===== config.mk =====
export PLATFORM = asap7
export DESIGN_NAME = unified_mem_arbiter
export DESIGN_NICKNAME = d
export VERILOG_FILES = /design/src/rtl/unified_mem_arbiter.sv
export SDC_FILE = /design/constraint.sdc
export NUM_CORES = 1
export LEC_CHECK = 0
export ABC_CLOCK_PERIOD_IN_PS = 450
export BUFFER_PORTS_ARGS = -buffer_cell BUFx2_ASAP7_75t_R
export CORE_AREA = 1.5 1.5 13.1 19
export CORNER = WC
export DETAILED_ROUTE_END_ITERATION = 6
export DIE_AREA = 0 0 14.6 20.5
export PLACE_DENSITY = 0.79
export SLEW_MARGIN = 20
export SYNTH_ARGS = -nofsm -noshare
export SYNTH_HDL_FRONTEND = slang
export SYNTH_SLANG_ARGS = --single-unit

===== constraint.sdc =====
# times in ps, capacitances in fF
create_clock -name clk_i -period 450 [get_ports clk_i]
set_clock_uncertainty 15 [all_clocks]
set_input_delay 90 -clock clk_i [delete_from_list [all_inputs] [get_ports clk_i]]
set_output_delay 90 -clock clk_i [all_outputs]
set_load 1 [all_outputs]

===== src/rtl/unified_mem_arbiter.sv =====
// Arbiter sharing one single-port unified RAM between instruction fetch and load/store.
// Each access is IDLE grant -> MEM_LAT busy cycles -> one DONE cycle with a ready pulse.
module unified_mem_arbiter #(
  parameter int MEM_LAT = 2,
  parameter int ADDR_W  = 32,
  parameter int DATA_W  = 32
) (
  input  logic              clk_i,
  input  logic              rst_i,
  input  logic              if_req_i,
  input  logic [ADDR_W-1:0] if_addr_i,
  input  logic              if_flush_i,
  output logic [DATA_W-1:0] if_rdata_o,
  output logic              if_ready_o,
  input  logic              mem_rd_i,
  input  logic              mem_wr_i,
  input  logic [ADDR_W-1:0] mem_addr_i,
  input  logic [DATA_W-1:0] mem_wdata_i,
  output logic [DATA_W-1:0] mem_rdata_o,
  output logic              mem_ready_o,
  output logic              ram_en_o,
  output logic              ram_we_o,
  output logic [ADDR_W-1:0] ram_addr_o,
  output logic [DATA_W-1:0] ram_wdata_o,
  input  logic [DATA_W-1:0] ram_rdata_i,
  output logic              if_stall_o,
  output logic              pipe_stall_o
);

  typedef enum logic [1:0] {IDLE, IF_BUSY, MEM_BUSY, DONE} state_e;

  localparam logic [3:0] CNT_INIT = 4'(MEM_LAT - 1);

  state_e            state_q;
  logic [3:0]        cnt_q;
  logic              stale_q;
  logic              is_mem_q;
  logic              we_q;
  logic [ADDR_W-1:0] addr_q;
  logic [DATA_W-1:0] wdata_q;
  logic [DATA_W-1:0] if_rdata_q;
  logic [DATA_W-1:0] mem_rdata_q;
  logic              if_ready_q;
  logic              mem_ready_q;
  logic              ram_en_q;
  logic              ram_we_q;

  always_ff @(posedge clk_i) begin
    if (rst_i) begin
      state_q     <= IDLE;
      cnt_q       <= '0;
      stale_q     <= 1'b0;
      is_mem_q    <= 1'b0;
      we_q        <= 1'b0;
      addr_q      <= '0;
      wdata_q     <= '0;
      if_rdata_q  <= '0;
      mem_rdata_q <= '0;
      if_ready_q  <= 1'b0;
      mem_ready_q <= 1'b0;
      ram_en_q    <= 1'b0;
      ram_we_q    <= 1'b0;
    end else begin
      if_ready_q  <= 1'b0;
      mem_ready_q <= 1'b0;
      case (state_q)
        IDLE: begin
          // Data side is the older instruction, so it wins a tie; rd+wr counts as a write.
          if (mem_rd_i || mem_wr_i) begin
            state_q  <= MEM_BUSY;
            is_mem_q <= 1'b1;
            we_q     <= mem_wr_i;
            addr_q   <= mem_addr_i;
            wdata_q  <= mem_wdata_i;
            cnt_q    <= CNT_INIT;
            stale_q  <= 1'b0;
            ram_en_q <= 1'b1;
            ram_we_q <= mem_wr_i;
          end else if (if_req_i) begin
            state_q  <= IF_BUSY;
            is_mem_q <= 1'b0;
            we_q     <= 1'b0;
            addr_q   <= if_addr_i;
            wdata_q  <= mem_wdata_i;
            cnt_q    <= CNT_INIT;
            stale_q  <= if_flush_i;
            ram_en_q <= 1'b1;
            ram_we_q <= 1'b0;
          end
        end
        IF_BUSY, MEM_BUSY: begin
          if (state_q == IF_BUSY && if_flush_i) stale_q <= 1'b1;
          if (cnt_q == 4'd0) begin
            state_q  <= DONE;
            ram_en_q <= 1'b0;
            ram_we_q <= 1'b0;
            if (is_mem_q) begin
              mem_rdata_q <= ram_rdata_i;
              mem_ready_q <= 1'b1;
            end else begin
              if_rdata_q <= ram_rdata_i;
              // A flush in the final busy cycle still makes this fetch stale.
              if_ready_q <= ~(stale_q | (state_q == IF_BUSY && if_flush_i));
            end
          end else begin
            cnt_q <= cnt_q - 4'd1;
          end
        end
        DONE:    state_q <= IDLE;
        default: state_q <= IDLE;
      endcase
    end
  end

  assign ram_en_o    = ram_en_q;
  assign ram_we_o    = ram_we_q;
  assign ram_addr_o  = addr_q;
  assign ram_wdata_o = wdata_q;
  assign if_rdata_o  = if_rdata_q;
  assign if_ready_o  = if_ready_q;
  assign mem_rdata_o = mem_rdata_q;
  assign mem_ready_o = mem_ready_q;

  assign pipe_stall_o = (mem_rd_i | mem_wr_i) & ~mem_ready_q;
  assign if_stall_o   = pipe_stall_o | (if_req_i & ~if_ready_q);

endmodule


Word-level counts from Yosys, hierarchy flattened
Index checks and enable logic that the tools add are counted.
- bits in registers: 140
- output and inout port bits: 134
- $add $sub $neg: 1
- equal/unequal tests: 7
- multiplexer cells: 25
- bitwise logic cells: 11
- reduce and logical (&&, ||, !) cells: 16
- operators with widths (operator ; number):
    $mux W32 ; 4
    $reduce_and A3 Y1 ; 5
    $mux W4 ; 3
    $mux W1 ; 10
    $pmux W4 S2 ; 1
    $mux W2 ; 3
    $ne A2 B2 Y1 const B ; 3
    $not A1 Y1 ; 6
    $pmux W1 S2 ; 3
    $pmux W2 S3 ; 1
    $eq A2 B2 Y1 const B ; 2
    $logic_not A4 Y1 ; 1
    $reduce_and A2 Y1 ; 2
    $reduce_bool A2 Y1 ; 2
    $reduce_or A4 Y1 ; 1
    $sub A4 B1 Y4 const B ; 1
    $ne A3 B3 Y1 const B ; 1
    $or A1 B1 Y1 ; 3
    $reduce_or A3 Y1 ; 1
    $and A1 B1 Y1 ; 2
    $eq A2 B1 Y1 const B ; 1
    $logic_not A2 Y1 ; 1
    $reduce_or A2 Y1 ; 1
    $logic_and A1 B1 Y1 ; 1
    $logic_or A1 B1 Y1 ; 1

Depth between registers and ports, before layout
Gate-level depths: netlist (run 1).
- depth in word-level cells: 4
- gate-level depth with buffers: 8
- depth with buffers taken out: 4

Least setup slack after synthesis (run 1)
Ideal clock, no wire load.
- path kind: register to register
- start point: reg state_q[1]
- end point: reg mem_rdata_q[10], in the netlist mem_rdata_o[10]
- arrival: 370.9 ps
- required time: 407.4 ps
- setup slack: 36.6 ps
- stages on the path, launching flop included: 7
- buffers on the path: 3
- path through: DFFHQNx1 > XOR2x1 > BUFx6f > AND3x1 > BUFx2 > OA211x2 > BUFx2
- longest elaborated chain between the ends: 3
- RTL lines (item ; line ; source):
    start, declared ; 34 ; state_e state_q;
    start signal, assigned ; 50 ; state_q <= IDLE;
    start signal, assigned ; 70 ; state_q <= MEM_BUSY;
    start signal, assigned ; 80 ; state_q <= IF_BUSY;
    $eq A2 B1 Y1 / $eq A2 B2 Y1 (equally long branches) ; 66 ; case (state_q)
    $reduce_or A2 Y1 (*) ; 66 ;
    $reduce_and A3 Y1 (no line) (*) ; -- ;
    end signal, assigned ; 98 ; mem_rdata_q <= ram_rdata_i;
    end, declared ; 42 ; logic [DATA_W-1:0] mem_rdata_q;
Mark *: on every way between the ends. The rest lies on a longest branch, timed or not.
A chain may end at the register's enable or synchronous reset.

Worst setup path after layout (run 1)
- start point: reg mem_ready_q, in the netlist mem_ready_o
- end point: out if_stall_o
- longest elaborated chain between the ends: 3
- RTL lines (item ; line ; source):
    start, declared ; 44 ; logic mem_ready_q;
    start signal, assigned ; 60 ; mem_ready_q <= 1'b0;
    start signal, assigned ; 65 ; mem_ready_q <= 1'b0;
    start signal, assigned ; 99 ; mem_ready_q <= 1'b1;
    $not A1 Y1 ; 124 ; assign pipe_stall_o = (mem_rd_i | mem_wr_i) & ~mem_ready_q;
    $and A1 B1 Y1 ; 124 ;
    $or A1 B1 Y1 ; 125 ; assign if_stall_o = pipe_stall_o | (if_req_i & ~if_ready_q);
    end, declared ; 26 ; output logic if_stall_o,
Every way passes these cells.

==> run metrics, run 1 <==
I/O Pins 268; final hold violations 0; Cell variety after synth 23; Area contributors post-synth DFFHQNx1 41%, OA211x2 16%, BUFx2 9.6%; Num CTS Buffers 17; Rel. slew slack 60.2%; M3 Use GR 16.8%; WL M2 743 µm; Clock Pin Slew Worst Setup and Hold Paths 22 ps; share of the synthesized area in the top cell type 41.5%; Max stage delay on crit path 83 ps; Top FF cell, synth DFFHQNx1; leading area contributor after synthesis DFFHQNx1; gpl congestion 0.554; Syn. warnings 1; number of buffers added on ports 267; HP Class input port to flop; H-tree levels 4; total power 1.05 mW; Die Y-Extent 20.5 µm; latest clock arrival within the worst-skew pair 123 ps; Max Fclk 2.40 GHz; Residual DRC 0; GRT Util Overall 8.68%; clk sinks 140; setup TNS 0 ps; WL/cell 1.97 µm; Setup crit start kind flop; Final HPWL DP 1.65 mm; grt total ovfl 0; cell breakdown of the critical path AND2x2 -> AO21x1 -> BUFx2; vias in the first global route 6628; Final Slew Violations 0; post-cts resize count 0; gr busiest metal M2; WL M4 236 µm; DIE AREA 299 µm²; period utilisation layout 92.6%; via count 7004; M3 wire length 994 µm; fin nets 1093; Detail Route Antenna Nets 0; leakage 1500 nW; n_diodes 0; cts hold-fix bufs 1; max cap viols 0; Syn Nets 969; first-pass GRT wire length 3.30 mm; Area Overhead vs Synth 17.4%; crit path kind flop to output port; largest net degree at the start of global routing 42; Post-CTS Setup Bufs 0; worst path arrival time 312 ps; fin crit period 417 ps; FFs w/ async S/R, synth 0%; power per cell area 9050 mW/mm²; M4 usage 4.34%; Seq cells post-synth 140; status finished, final reports clean; worst-margin pin slew 127 ps; Clock Root Buffer BUFx4; syn avg cell area 0.118 µm²; ratio of cells with drive above 1 in the final layout 58.1%; sequential fraction of the synthesis area 41.5%; Longest Clk Path Bufs 2; RSZ-0062 raised after global routing false; crit end category output port; Post-Syn Instances 835; Die W 14.6 µm; CTS tree built; M2 Usage GRT 16.9%; area of the core 200 µm²; setup violators final 0; row cnt 64; VDD IR max 2.93 mV; Syn Std Cell Area 98.4 µm²; r2r setup slk 34 ps; CP max stage cell DFFHQNx1; Critical Path RT 345 ps; Vias/cell 6.37; CP max FO 2; drt total wl 2.17 mm; drt pass-1 iters 4; First DRT Iteration DRCs 228; Starting Density 49.3%; commonest cells in the netlist 140 x DFFHQNx1, 140 x INVx1, 131 x OA211x2, 130 x BUFx2, 66 x OR2x2
-- critical path: cells and delay by family (launching register included) --
family	cells	cell delay (ps)
AO/OA/AOI/OAI	1	33
flip-flops	1	83
AND/OR/NAND/NOR	1	42
buffers and inverters	1	31
-- sequential cells by signal, summed over array words and instances (netlist names) --
register     count
ram_we_o         1
mem_ready_o      1
if_rdata_o      32
cnt_q            4
ram_addr_o      32
ram_wdata_o     32
mem_rdata_o     32
if_ready_o       1
state_q          2
ram_en_o         1
is_mem_q         1
stale_q          1
-- logic make-up (layout without fill, tap and decap cells) --
logic type             count (synthesis)  in the layout  share of synthesized area [%]
flip-flops                           140            140                           41.5
buffers and inverters                323            460                           20.8
XOR/XNOR                               2              2                          0.341
AND/OR/NAND/NOR                      188            188                           16.9
AO/OA/AOI/OAI                        182            182                           20.5
-- cells in the final DEF (no fill, tap or decap), drive strengths merged --
cell and instances:
NOR2 2, BUF 311, AND2 38, AOI221 1, OR3 36, DFFHQN 140
XOR2 1, AOI211 1, INV 149, NAND3 1, OAI21 1, AND4 2
OR2 66, NAND2 36, OA21 6, AO21 39, AND3 7, AOI21 3
XNOR2 1, OA211 131
-- metrics by stage --
stage	utilization (%)	hold slack (ps)	area [µm²]	cells	setup slack, ps
3_3_place_gp	54.8	88.7	109	1067	41.0
2_1_floorplan	-	81.1	98.4	835	36.6
3_5_place_dp	54.8	88.3	109	1067	35.9
4_1_cts	57.8	5.03	116	1100	26.3
6_report	57.8	10.0	116	1100	33.2
5_1_grt	57.8	4.22	116	1100	16.1
-- final timing paths --
check	from	end	cells after the start
worst min-delay path	if_req_i	is_mem_q	3
worst max-delay path	mem_ready_o	if_stall_o	3
worst max register to register	cnt_q[1]	if_rdata_o[27]	5
worst min register to register	ram_en_o	ram_en_o	2
-- layout make-up --
| cell class | instances | area [µm²] |
|---|---|---|
| fillers | 1066 | 84.2 |
| flip-flops and latches | 140 | 40.8 |
| multi-input cells | 372 | 37.1 |
| repair buffers | 288 | 21.6 |
| inverters | 140 | 6.17 |
| clock buffers | 23 | 5.29 |
| well taps | 128 | 3.73 |
| clock inverters | 9 | 0.773 |
-- metal layers --
layer,up-vias,part of all wire [%]
M5,0,8.9
M4,169,11
M6,0,0
M7,-,0
M1,2803,-
M2,3562,34
M3,470,46
-- where the power goes --
part,internal (mW),switching [mW],leakage (nW)
logic,0.166,0.146,995
clock network,0.204,0.119,124
registers,0.388,0.0213,385
Note: power is estimated with default switching activity, not from simulation.
==> run 2: changes to the inputs <==
--- a/config.mk
+++ b/config.mk
@@ -7,11 +7,11 @@
 export LEC_CHECK = 0
 export ABC_CLOCK_PERIOD_IN_PS = 450
 export BUFFER_PORTS_ARGS = -buffer_cell BUFx2_ASAP7_75t_R
-export CORE_AREA = 1.5 1.5 13.1 19
+export CORE_AREA = 1.5 1.5 13.7 20
 export CORNER = WC
 export DETAILED_ROUTE_END_ITERATION = 6
-export DIE_AREA = 0 0 14.6 20.5
-export PLACE_DENSITY = 0.79
+export DIE_AREA = 0 0 15.2 21.5
+export PLACE_DENSITY = 0.72
 export SLEW_MARGIN = 20
 export SYNTH_ARGS = -nofsm -noshare
 export SYNTH_HDL_FRONTEND = slang
==> run 2 against run 1 <==
Utilization is 5.8 points lower. Design area is 0.45% higher. Register-to-register slack better by 10 ps. Non-clock buffer count is 4 higher. Die area is 9.2% higher. Sequential power hardly changed. Combinational power hardly changed. Count of clock-buffer cells in the layout is 1 higher. Via count is 1.3% lower. Global-route usage is 0.56 points lower. Critical endpoint unchanged.
==> run metrics, run 2 (same netlist as run 1, synthesis figures left out) <==
setup TNS 0 ps (unchanged); VDD IR max 2.78 mV (was 2.93 mV); Num CTS Buffers 17 (unchanged); largest net degree at the start of global routing 57 (was 42); period utilisation layout 93.7% (was 92.6%); Starting Density 44.1% (was 49.3%); r2r setup slk 44 ps (was 34 ps); Detail Route Antenna Nets 0 (unchanged); H-tree levels 4 (unchanged); GRT Util Overall 8.12% (was 8.68%); worst r2r src cnt_q[2] (was cnt_q[1]); first-pass GRT wire length 3.35 mm (was 3.30 mm); power per cell area 9060 mW/mm² (was 9050 mW/mm²); Max Fclk 2.37 GHz (was 2.40 GHz); Min-Delay Startpoint if_req_i (unchanged); DIE AREA 327 µm² (was 299 µm²); gpl congestion 0.542 (was 0.554); ratio of cells with drive above 1 in the final layout 58.3% (was 58.1%); row cnt 68 (was 64); cell family with most CP delay flip-flops (unchanged); First DRT Iteration DRCs 165 (was 228); CTS tree built (unchanged); Longest Clk Path Bufs 2 (unchanged); CP max FO 2 (unchanged); n_diodes 0 (unchanged); pre-CTS WS 35.7 ps (was 35.9 ps); CP max stage cell DFFHQNx1 (unchanged); Critical Path RT 345 ps (about the same); max cap viols 0 (unchanged); RSZ-0062 raised after global routing false (unchanged); Die Y-Extent 21.5 µm (was 20.5 µm); Rel. slew slack 53.4% (was 60.2%); drt total wl 2.20 mm (was 2.17 mm); latest clock arrival within the worst-skew pair 123 ps (about the same); Final HPWL DP 1.68 mm (was 1.65 mm); RR Endpoint if_rdata_o[5] (was if_rdata_o[27]); Vias/cell 6.22 (was 6.37); Cell Area, Placed 110 µm² (was 109 µm²); commonest non-fill, non-tap cell in the layout BUFx2 (unchanged); I/O Pins 268 (unchanged); area of the core 223 µm² (was 200 µm²); commonest cells after routing, fill and taps aside 280 x BUFx2, 140 x DFFHQNx1, 138 x INVx1 (was 275 x BUFx2, 140 x DFFHQNx1, 138 x INVx1); clk sinks 140 (unchanged); WL/cell 1.98 µm (was 1.97 µm); via count 6912 (was 7004); Finished Cell Area 116 µm² (about the same); Final Slew Violations 0 (unchanged); grt total ovfl 0 (unchanged); Worst Hold Path Cells 3 (unchanged); crit path kind flop to output port (unchanged); crit end category output port (unchanged); cts hold-fix bufs 1 (unchanged); drt pass-1 iters 3 (was 4); Max stage delay on crit path 84 ps (was 83 ps); leakage 1510 nW (was 1500 nW); Clock Pin Slew Worst Setup and Hold Paths 23 ps (was 22 ps); Area Overhead vs Synth 17.9% (was 17.4%); Residual DRC 0 (unchanged); number of buffers added on ports 267 (unchanged); vias in the first global route 6559 (was 6628); fin crit period 421 ps (was 417 ps); final hold violations 0 (unchanged); worst reg-to-reg path cell count 5 (unchanged); Die W 15.2 µm (was 14.6 µm); setup violators final 0 (unchanged); Clock Root Buffer BUFx4 (unchanged); fin nets 1097 (was 1093); HP Class input port to flop (unchanged); CP bufs+invs 1 (unchanged); post-cts resize count 0 (unchanged); cell breakdown of the critical path AND2x2 -> AO21x1 -> BUFx2 (unchanged); worst path arrival time 316 ps (was 312 ps); Hold Path End is_mem_q (unchanged); status finished, final reports clean (unchanged); Setup crit start kind flop (unchanged); worst-margin pin slew 149 ps (was 127 ps); Final WS setup 28.5 ps (was 33.2 ps); Post-CTS Setup Bufs 0 (unchanged)
run 2: cell count changes in the layout (fill, tap and decap cells not counted), moves of 2 or more:
cell	before	now
BUFx2	275	280
BUFx3	3	5
BUFx5	5	1
INVx3	7	4
INVx5	1	5
INVx6	2	0
run 2: final cells by class:
| type | instances | area [µm²] |
|---|---|---|
| Fill cell | 1154 | 107 |
| Sequential cell | 140 | 40.8 |
| Multi-Input combinational cell | 372 | 37.1 |
| Timing Repair Buffer | 292 | 21.8 |
| Inverter | 140 | 6.17 |
| Clock buffer | 24 | 5.41 |
| Tap cell | 136 | 3.97 |
| Clock inverter | 8 | 0.729 |
run 2: worst max path at each step:
| stage | from | endpoint | slack (ps) | cells after the start |
|---|---|---|---|---|
| 3_3_place_gp | mem_wr_i | ram_wdata_o[19] | 38 | 6 |
| 3_5_place_dp | mem_wr_i | ram_wdata_o[23] | 36 | 6 |
| 6_report | mem_ready_o | if_stall_o | 29 | 3 |
| 2_1_floorplan | state_q[1] | mem_rdata_o[10] | 37 | 6 |
| 5_1_grt | mem_ready_o | if_stall_o | 11 | 3 |
| 4_1_cts | mem_ready_o | if_stall_o | 22 | 3 |
run 2: metal layers:
layer	share of wire (%)	routed length [µm]	global-route usage, %
M4	11	251	4.22
M3	45	990	15.4
M7	0	0	0
M2	34	753	15.5
M6	0	0	0
M5	9.3	204	4.98
run 2: stage by stage:
stage / power, mW / instances / hold slack (ps) / utilization (%)
floorplan: 0.699 / 835 / 81.1 / -
global placement: 0.735 / 1079 / 88.2 / 49.2
detailed placement: 0.736 / 1079 / 90.2 / 49.2
CTS: 1.06 / 1112 / 3.53 / 52.0
global route: 1.09 / 1112 / 3.21 / 52.0
finish: 1.05 / 1112 / 7.92 / 52.0
run 2: worst min-delay path: cells and delay by family:
family	cells	cell delay (ps)
buffers and inverters	1	30
AOI/OAI and AO/OA	2	45
run 2: power breakdown:
group / internal (mW) / switching [mW] / total, mW
sequential: 0.388 / 0.0211 / 0.409
combinational: 0.167 / 0.146 / 0.313
clock: 0.207 / 0.121 / 0.329
total: 0.762 / 0.288 / 1.05
